<file path="src/rtl/bus_arbiter_mux.sv">
// ============================================================================
// Module   : bus_arbiter_mux
// Purpose  : Arbitrated, registered bus multiplexer (fixed-priority or round-robin).
// Revision : 1.0 - initial release
// ============================================================================
`default_nettype none

module bus_arbiter_mux #(
  parameter int DATA_W  = 8,
  parameter int N_SRC   = 4,
  parameter int N_DST   = 4,
  parameter int RR_MODE = 0
) (
  input  logic                    clk,
  input  logic                    reset,
  input  logic [N_SRC-1:0]        src_req,
  input  logic [N_SRC*DATA_W-1:0] src_data,
  output logic [N_SRC-1:0]        src_grant,
  input  logic [N_DST-1:0]        dst_load,
  output logic [DATA_W-1:0]       dst_data,
  output logic [N_DST-1:0]        dst_valid,
  output logic                    bus_busy,
  output logic                    err_orphan,
  input  logic                    err_clear
);

  localparam int IDX_W = $clog2(N_SRC);

  typedef enum logic [0:0] {
    S_IDLE  = 1'b0,
    S_GRANT = 1'b1
  } state_t;

  state_t             state_q;
  logic [N_SRC-1:0]   grant_q;
  logic [IDX_W-1:0]   ptr_q;
  logic [DATA_W-1:0]  data_q;
  logic [N_DST-1:0]   valid_q;
  logic               err_q;

  logic               req_any;
  logic [IDX_W-1:0]   search_base;
  logic [IDX_W:0]     search_off;
  logic [IDX_W-1:0]   win_idx;
  logic [N_SRC-1:0]   grant_d;
  logic [IDX_W-1:0]   ptr_d;
  logic [DATA_W-1:0]  data_d;

  // Search downward so the candidate closest to the base (lowest offset) wins.
  always_comb begin
    req_any     = |src_req;
    search_base = (RR_MODE != 0) ? ptr_q : '0;
    search_off  = '0;
    win_idx     = '0;
    for (int k = N_SRC - 1; k >= 0; k--) begin
      search_off = {1'b0, search_base} + (IDX_W + 1)'(k);
      if (search_off >= (IDX_W + 1)'(N_SRC)) begin
        search_off = search_off - (IDX_W + 1)'(N_SRC);
      end
      if (src_req[search_off[IDX_W-1:0]]) begin
        win_idx = search_off[IDX_W-1:0];
      end
    end
    grant_d          = '0;
    grant_d[win_idx] = 1'b1;
    ptr_d            = (win_idx == IDX_W'(N_SRC - 1)) ? '0 : win_idx + 1'b1;
  end

  always_comb begin
    data_d = '0;
    for (int i = 0; i < N_SRC; i++) begin
      if (grant_q[i]) begin
        data_d = src_data[i*DATA_W +: DATA_W];
      end
    end
  end

  always_ff @(posedge clk or negedge reset) begin
    if (!reset) begin
      state_q <= S_IDLE;
      grant_q <= '0;
      ptr_q   <= '0;
      data_q  <= '0;
      valid_q <= '0;
      err_q   <= 1'b0;
    end else begin
      if ((|dst_load) && (grant_q == '0)) begin
        err_q <= 1'b1;
      end else if (err_clear) begin
        err_q <= 1'b0;
      end

      valid_q <= '0;
      if (state_q == S_GRANT) begin
        data_q  <= data_d;
        valid_q <= dst_load;
      end

      // Re-arbitrate on every edge so back-to-back beats need no idle cycle.
      if (req_any) begin
        grant_q <= grant_d;
        state_q <= S_GRANT;
        if (RR_MODE != 0) begin
          ptr_q <= ptr_d;
        end
      end else begin
        grant_q <= '0;
        state_q <= S_IDLE;
      end
    end
  end

  assign src_grant  = grant_q;
  assign dst_data   = data_q;
  assign dst_valid  = valid_q;
  assign bus_busy   = |grant_q;
  assign err_orphan = err_q;

endmodule

`default_nettype wire

</file>
<file path="config.mk">
export PLATFORM = ihp-sg13g2
export DESIGN_NAME = bus_arbiter_mux
export DESIGN_NICKNAME = d
export VERILOG_FILES = /design/src/rtl/bus_arbiter_mux.sv
export SDC_FILE = /design/constraint.sdc
export NUM_CORES = 1
export LEC_CHECK = 0
export BUFFER_PORTS_ARGS = -buffer_cell sg13g2_buf_2
export CAP_MARGIN = 25
export CORE_MARGIN = 20
export CORE_UTILIZATION = 35
export DETAILED_ROUTE_END_ITERATION = 8
export GPL_TIMING_DRIVEN = 0
export SETUP_SLACK_MARGIN = 0.05
export SLEW_MARGIN = 20
export SYNTH_ARGS = -nofsm -noshare
export SYNTH_HDL_FRONTEND = slang
export SYNTH_SLANG_ARGS = --single-unit
</file>
<file path="constraint.sdc">
create_clock -name clk -period 1.89 [get_ports clk]
set_input_delay 0.2835 -clock clk [delete_from_list [all_inputs] [get_ports clk]]
set_output_delay 0.2835 -clock clk [all_outputs]
set_load 0.01 [all_outputs]
</file>
== Yosys cells after proc, flatten, opt, wreduce, memory -nomap -nowiden ==
Cells that the tools add are included.

* Word-level logic and storage cells: 29
* Register bits: 18

* Muxes and demuxes: 15
* Magnitude comparators: 2
* Reduce and logical (&&, ||, !) cells: 7

{| class="wikitable"
|+ Operators with widths
! kind !! count
|-
| 8-bit two-way mux || 4
|-
| 4-bit OR reduction || 3
|-
| 2-bit two-way mux || 4
|-
| 4-bit two-way mux || 2
|-
| 4-bit logical NOT || 1
|-
| 1-bit two-way mux || 4
|-
| 2-bit by 3-bit less-than comparator with 1-bit output (second input constant) || 1
|-
| 1-bit demux with 2-bit select || 1
|-
| 2-bit by 1-bit >= comparator with 1-bit output (second input constant) || 1
|-
| 1-bit logical AND || 2
|-
| 2-bit nonzero test || 1
|}

== Depth between registers and ports, before layout ==
Gate-level depths: netlist of the first run.

* Word-level depth: 9
* Mapped depth: 4
* Gate-level depth less buffers: 3

== Worst setup path after synthesis of the first run ==
Ideal clock, no wire load.

* Path type: register to output
* Start: register grant_q[1] (netlist: src_grant[1])
* End: output port bus_busy
* Stages on the path, launching flop included: 3
* Buffers on the path: 1
* Slack: 1.037 ns
* Arrival time: 0.569 ns
* Cells stage by stage: dfrbpq_1 -> buf_8 -> or4_1

* Word-level cells in the longest chain between the ends: 1

{| class="wikitable"
|+ Ends and longest elaborated chain
! element !! RTL line !! source
|-
| start: declaration || 35 || <nowiki>logic [N_SRC-1:0] grant_q;</nowiki>
|-
| start signal: assignment || 101 || <nowiki>grant_q <= grant_d;</nowiki>
|-
| 4-bit OR reduction || 116 || <nowiki>assign bus_busy = |grant_q;</nowiki>
|-
| end: declaration || 22 || <nowiki>output logic bus_busy,</nowiki>
|}

No other way between the ends.

== Final worst setup path of the first run ==
Same ends and word-level chain as after synthesis.

==> metrics.yaml, run 1 <==
maxSlewViolCount: 0
arrival_ps: 1120
h-tree-depth: 2
synth_comb_area_leader: "simple AND/OR/NAND/NOR gates"
timing.max_cap.violations: 0
cts_buffers: 5
rows: 17
first_global_vias: 1035
finalCriticalPeriod_ps: 1400
rr_startpoint: "src_grant[1]"
leakage_nw: 139
syn_area_mm2: 0.00172
crit_end: "bus_busy"
critical_path_class: "register to output port"
chipHeight_um: 110
irDropWorstVdd_uv: 2000
end_kind: "output port"
ys_types: 19
dp_cells: 170
routabilityCongestion: 0.549
clkLatencyLatePin_ps: 180
seq_area_frac_synth_pct: 51.3
hp-class: "primary input to register"
cts_resized: 0
path_cells: "buf_1, buf_8, buf_1, or4_1, buf_2"
rr_worst_depth: 6
tns_ps: 0
cts_tree: "built"
grt_max_degree: 9
ys_warn_count: 1
post_drt_wl_per_cell_um: 26.6
hold_buffers: 0
synth_xor_area_share_pct: 0
status: "complete, no violations"
cpMaxStageDelayCell: "or4_1"
area_growth_pct: 39.5
metal2_length_um: 2790
final_util_pct: 53.6
drv_fanout: 0
slew_headroom_pct: 90.6
postSynthAreaPerCell_um2: 16.7
yosysTopAreaCell: "dfrbpq_1"
diodes: 0
synthFlopType: "dfrbpq_1"
r2r_end: "dst_data[2]"
setup_viol: 0
drt_wl_total_um: 4710
drt_pass1_iterations: 4
stdcell_count: 177
ant_nets: 0
period_share_pct: 74.1
tightest_slew_ps: 235
start_util_pct: 38.5
antenna_found_initial: 0
wl_metal4_um: 49
rrSetupSlack_ps: 810
rsz0062_at_grt: "no"
cts_setup_buffers: 0
clock_skew_ps: 1.28
synthCells: 103
metal3_wirelength_um: 1870
cpMostUsedCell: "buf_1"
drc: 0
ios: 61
nNetsFinal: 220
drive_gt1_share_pct: 39.5
power.density_mw_per_mm2: 361
grt_first_pass_wirelength_um: 7310
synth_mux_area_share_pct: 0
core-area_mm2: 0.00447
ys_ff_latch: 18
dp_hpwl_um: 4010
die_x_um: 110
synth_fp_nets: 146
port-buffer-count: 60
hold_viol: 0
crit_fanout: 8
yosysTopAreaCellShare_pct: 51.3
crit_start: "src_grant[1]"
taps: 0
cts-root-buf: "buf_4"
crit_path_start_kind: "register"
first_iter_violations: 36
grt_overflow: 0
numClockSinks: 18
vias_per_cell: 5.15
num_vias: 912
synth_compound_area_share_pct: 13.2
final_common_cell: "buf_2"
fmax_mhz: 714
clockBufferDepth: 2
max_stage_delay_ps: 250
ys_top_cells_by_area: "dfrbpq_1 (51%), a221oi_1 (6.8%), a21o_1 (5.9%)"
synth_simple_gate_area_share_pct: 25.8
cts.clk_slew.worst_paths_ps: 40
grt_use_total_pct: 5.70
required_ps: 1610
final_cell_mix: "buf_2 (60), inv_1 (20), dfrbpq_1 (18)"
dieArea_mm2: 0.0121
-- how the worst min path moves through the flow --
stage	startpoint	end	slack (ps)	cells after the start
after floorplan	err_orphan	err_orphan	290	2
after global placement	err_orphan	err_orphan	280	2
after detailed placement	err_orphan	err_orphan	290	2
after CTS	src_req[0]	src_grant[0]	200	1
after global routing	src_req[0]	src_grant[0]	190	1
final	src_req[0]	src_grant[0]	210	1
-- worst max-delay path: cells and delay by family (launching register included) --
kind / cells / cell delay, ps
buf+inv: 4 / 500
flops: 1 / 190
simple gates: 1 / 250
-- cell usage after synthesis (2+ instances only) --
master / count
inv_1: 18
a221oi_1: 8
nand2_1: 8
nor2b_1: 9
nor3_1: 2
dfrbpq_1: 18
a21o_1: 8
nand3_1: 8
nand3b_1: 8
and2_1: 5
buf_8: 2
nand2b_1: 2
-- final cells by class --
| type | instances | area [um2] |
|---|---|---|
| Fill cell | 285 | 2070 |
| Sequential cell | 18 | 882 |
| Inverter | 18 | 98.0 |
| Multi-Input combinational cell | 63 | 671 |
| Clock buffer | 5 | 72.6 |
| Clock inverter | 2 | 10.9 |
| Buffer | 4 | 68.9 |
| Timing Repair Buffer | 67 | 595 |
-- cell families after synthesis --
group                  Yosys count
AO/OA/AOI/OAI                   17
buffers and inverters           22
AND/OR/NAND/NOR                 46
flip-flops                      18
-- registers in the layout, indices dropped and copies added, names as in the netlist --
signal      count
dst_valid       4
src_grant       4
dst_data        8
err_orphan      1
state_q         1
-- routing by layer --
metal	up-vias	global-route usage, %	part of all wire, %
Metal1	509	-	-
Metal2	392	15.7	59
Metal3	11	8.09	40
Metal4	0	0	1.0
Metal5	-	0	0
-- per-stage QoR --
stage               setup slack, ps  power, W  instance area (um2)  hold WS (ps)
floorplan                      1040  0.000615                 1720           292
global placement                907  0.000684                 2260           283
detailed placement              682  0.000690                 2320           287
CTS                             466  0.000874                 2400           204
global route                    379  0.000903                 2400           193
finish                          489  0.000867                 2400           206
-- where the power goes --
part | switching [W] | total (W) | internal (W)
registers | 0.00000874 | 0.000552 | 0.000543
logic | 0.0000547 | 0.000131 | 0.0000760
clock network | 0.0000836 | 0.000184 | 0.000100
No activity file was read; power rests on OpenSTA's default activity.
==> inputs of run 2 (changes only) <==
==> constraint.sdc (replaced) <==
create_clock -name clk -period 1.3 [get_ports clk]
set_input_delay 0.195 -clock clk [delete_from_list [all_inputs] [get_ports clk]]
set_output_delay 0.195 -clock clk [all_outputs]
set_load 0.01 [all_outputs]
==> run 2 against run 1 <==
Effect of this change:
- global-route usage unchanged
- die area unchanged
- cell area is 0.68% higher
- clock-buffer cell count unchanged
- cell count up 0.56%
- clock skew up 1.8 ps
- register-to-register slack got worse by 500 ps
- first-iteration DRC count down 25%
- clock power up 45%
- sequential power grew 45%
- wire length hardly changed
- power is 46% higher
- critical endpoint unchanged
- largest power group unchanged
==> metrics.yaml, run 2 (synthesis results as in run 1) <==
dp_cells: 170
antenna_found_initial: 0
h-tree-depth: 2
critical_path_class: "register to output port"
post_drt_wl_per_cell_um: 26.4
drc: 0
num_vias: 903
die_x_um: 110
grt_use_total_pct: 5.70
routabilityCongestion: 0.549
min_path_cells: 1
first_global_vias: 1035
hp-class: "primary input to register"
stdcell_count: 178
leakage_nw: 138
clkLatencyLatePin_ps: 180
hold_viol: 0
power.density_mw_per_mm2: 523
numClockSinks: 18
status: "complete, no violations"
setup_viol: 0
irDropWorstVdd_uv: 2920
area_growth_pct: 40.4
end_kind: "output port"
nNetsFinal: 221
tns_ps: 0
dieArea_mm2: 0.0121
rsz0062_at_grt: "no"
grt_overflow: 0
cts_buffers: 5
drt_pass1_iterations: 4
final_common_cell: "buf_2"
diodes: 0
metal3_wirelength_um: 1880
start_util_pct: 38.5
first_iter_violations: 27
final_cell_mix: "buf_2 (61), inv_1 (20), dfrbpq_1 (18)"
ant_nets: 0
slew_headroom_pct: 90.7
dp_hpwl_um: 4010
tightest_slew_ps: 234
fmax_mhz: 857
maxSlewViolCount: 0
ios: 61
wl_metal4_um: 13
clock_skew_ps: 3.08
worstHoldStart: "src_req[0]"
drv_fanout: 0
arrival_ps: 970
rows: 17
taps: 0
grt_first_pass_wirelength_um: 7310
crit_path_start_kind: "register"
drt_wl_total_um: 4710
rr_worst_depth: 5
metal2_length_um: 2820
clockBufferDepth: 2
grt_max_degree: 9
vias_per_cell: 5.07
chipHeight_um: 110
finalCriticalPeriod_ps: 1170
required_ps: 1110
crit_fanout: 8
cts-root-buf: "buf_4"
r2r_end: "dst_data[2]"
core-area_mm2: 0.00447
period_share_pct: 89.8
rrSetupSlack_ps: 310
port-buffer-count: 60
cts_tree: "built"
min_to: "src_grant[0]"
drive_gt1_share_pct: 40.4
largest_reg_flops: 8
timing.max_cap.violations: 0
rr_startpoint: "src_grant[3]"
cts.clk_slew.worst_paths_ps: 40
-- run 2: cell count changes in the layout (fill, tap and decap cells not counted) --
cell   change
buf_2      +1
buf_4      +1
buf_1      -1
-- run 2: how the worst max path moves through the flow --
stage	to	startpoint	slack (ps)	depth (start not counted)
2_1_floorplan	err_orphan	src_grant[1]	510	3
3_3_place_gp	bus_busy	src_grant[1]	410	3
3_5_place_dp	bus_busy	src_grant[1]	180	5
4_1_cts	bus_busy	src_grant[1]	60	5
5_1_grt	bus_busy	src_grant[1]	60	5
6_report	bus_busy	src_grant[1]	130	5
-- run 2: layout make-up --
| class | count | area, um2 |
|---|---|---|
| buffer | 4 | 68.9 |
| clock inverter | 2 | 10.9 |
| timing repair buffer | 68 | 611 |
| clock buffer | 5 | 72.6 |
| inverter | 18 | 98.0 |
| sequential | 18 | 882 |
| fill | 284 | 2060 |
| multi-input combinational | 63 | 671 |
-- run 2: metal layers --
layer,global-route usage (%),part of all wire [%],vias to the layer above
Metal5,0,0,-
Metal4,0,0.28,0
Metal3,8.09,40,4
Metal2,15.7,60,388
Metal1,-,-,511
-- run 2: stage by stage --
step	hold slack [ps]	utilization, %	total power, W	worst slack, ps	cell area, um2
3_5_place_dp	287	51.8	0.00100	181	2320
6_report	119	54.0	0.00126	132	2410
4_1_cts	115	53.7	0.00127	58.5	2400
2_1_floorplan	227	-	0.000895	513	1720
5_1_grt	105	54.0	0.00131	62.8	2410
3_3_place_gp	283	50.6	0.000994	405	2260
-- run 2: what timing repair did --
| item | 4_1_cts | 5_1_grt |
|---|---|---|
| gates resized for setup | 2 | 1 |
| pin swaps | 0 | 1 |
| setup buffers | 0 | 1 |
| gates cloned | 0 | 0 |
| hold buffers | 0 | 0 |
| endpoints found under the setup margin | 1 | 1 |
-- run 2: report_power, final --
| part | switching [W] | internal (W) | total, W |
|---|---|---|---|
| registers | 0.0000131 | 0.000790 | 0.000803 |
| clock network | 0.000122 | 0.000146 | 0.000267 |
| logic | 0.0000798 | 0.000112 | 0.000192 |
| total | 0.000214 | 0.00105 | 0.00126 |
-- run 2: critical path: stages, from the launching register on --
cell and delay, ps:
dfrbpq_1 190, buf_4 100, buf_8 80, buf_2 110, or4_1 210, buf_2 100
==> inputs of run 3 (changes only) <==
--- a/config.mk
+++ b/config.mk
@@ -10,7 +10,6 @@
 export CORE_MARGIN = 20
 export CORE_UTILIZATION = 35
 export DETAILED_ROUTE_END_ITERATION = 8
-export GPL_TIMING_DRIVEN = 0
 export SETUP_SLACK_MARGIN = 0.05
 export SLEW_MARGIN = 20
 export SYNTH_ARGS = -nofsm -noshare
==> constraint.sdc (replaced) <==
create_clock -name clk -period 1.3 [get_ports clk]
set_input_delay 0.195 -clock clk [delete_from_list [all_inputs] [get_ports clk]]
set_output_delay 0.195 -clock clk [all_outputs]
set_load 0.02 [all_outputs]
==> run 3 against run 2 <==
Effect of this change:
- sequential power is essentially flat
- first-iteration DRC count rose by 37%
- via count is 2.4% higher
- core utilization fell by 1.9 points
- power rose by 0.58%
- cell area is 3.5% lower
- critical path type unchanged
- combinational power is 3% higher
- clock skew is essentially flat
- clock power about the same
- flip-flop and latch count stayed put
- worst setup slack better by 120 ps
- sequential share of layout area rose by 1.3 points
==> metrics.yaml, run 3 (synthesis results as in run 1) <==
cts.clk_slew.worst_paths_ps: 40
irDropWorstVdd_uv: 2980
slew_headroom_pct: 91.0
leakage_nw: 144
regArea_um2: 882
crit_fanout: 8
tns_ps: 0
grt_max_degree: 9
drive_gt1_share_pct: 38.7
stdcell_count: 173
timing.final.ws_setup_ps: 249
setup_viol: 0
area_growth_pct: 35.4
routabilityCongestion: 0.568
p_int_w: 0.00104
finalCriticalPeriod_ps: 1050
drt_pass1_iterations: 4
cts-root-buf: "buf_4"
nNetsFinal: 216
antenna_found_initial: 0
dp_hpwl_um: 3860
vias_per_cell: 5.35
max_stage_delay_ps: 240
chipHeight_um: 110
switching_share_pct: 18.0
rsz0062_at_grt: "no"
hold_viol: 0
cts_tree: "built"
final_cell_mix: "buf_2 (60), inv_1 (20), dfrbpq_1 (18)"
path_cells: "buf_1, or4_1, buf_2"
end_kind: "output port"
core-area_mm2: 0.00447
cts_buffers: 5
port-buffer-count: 60
cpMaxStageDelayCell: "or4_1"
hp-class: "primary input to register"
drv_fanout: 0
status: "complete, no violations"
num_vias: 925
period_share_pct: 80.8
ios: 61
power.switching_w: 0.000229
dieArea_mm2: 0.0121
final_common_cell: "buf_2"
drc: 0
taps: 0
clock_skew_ps: 3.23
arrival_ps: 860
multi_input_area_um2: 671
grt_overflow: 0
h-tree-depth: 2
dp_cells: 166
diodes: 0
start_util_pct: 38.5
grt_use_total_pct: 5.35
place_ws_ps: 435
power.density_mw_per_mm2: 545
post_drt_wl_per_cell_um: 26.2
clkPwrFrac_pct: 21.1
tightest_slew_ps: 227
clockBufferDepth: 2
fill_cells: 278
p_comb_share_pct: 15.5
first_iter_violations: 37
clkLatencyLatePin_ps: 180
required_ps: 1110
cts_resized: 0
drt_wl_total_um: 4540
critical_path_class: "register to output port"
die_x_um: 110
timing.max_cap.violations: 0
grt_first_pass_wirelength_um: 6800
first_global_vias: 965
seq_power_share_pct: 63.3
maxSlewViolCount: 0
crit_path_start_kind: "register"
p_total_w: 0.00127
hold_buffers: 0
largest_reg_flops: 8
cts_setup_buffers: 0
rows: 17
ant_nets: 0
fmax_mhz: 952
numClockSinks: 18
## run 3: stage by stage
stage	hold WS (ps)	instance area, um2	util [%]
after floorplan	227	1720	-
after global placement	290	2250	50.2
after detailed placement	287	2250	50.2
after CTS	113	2330	52.1
after global routing	108	2330	52.1
final	118	2330	52.1
## run 3: layout make-up
type,count,share of cell area (%)
flip-flops and latches,18,37.9
multi-input cells,63,28.8
repair buffers,67,25.5
inverters,18,4.21
clock buffers,5,3.12
clock inverters,2,0.467
## run 3: power by group through the flow
stage | Combinational, W | Clock [W] | Sequential, W
finish | 0.000197 | 0.000268 | 0.000804
global route | 0.000215 | 0.000296 | 0.000808
CTS | 0.000201 | 0.000274 | 0.000804
detailed placement | 0.000200 | 0 | 0.000811
global placement | 0.000199 | 0 | 0.000811
floorplan | 0.0000753 | 0 | 0.000837
## run 3: final timing paths
check	from	to	slack, ps	cells past startpoint
setup / recovery	src_grant[1]	bus_busy	250	3
max in group asynchronous	reset	dst_data[1]	810	2
hold reg to reg	err_orphan	err_orphan	300	2
hold / removal	src_req[0]	src_grant[0]	120	1
min in group asynchronous	reset	err_orphan	190	1
setup reg to reg	state_q	dst_data[6]	470	3
## run 3: worst max-delay path: cells and delay by family, from the launching register on
kind / cells / cell delay [ps]
buffers and inverters: 2 / 240
flip-flops: 1 / 190
AND/OR/NAND/NOR: 1 / 240
## run 3: per-layer routing
metal   global-route usage [%]  wire length (um)  up-vias
Metal5                       0                 0        -
Metal3                    7.74              1860       10
Metal2                    14.5              2610      413
Metal1                       -                 -      502
Metal4                       0                69        0
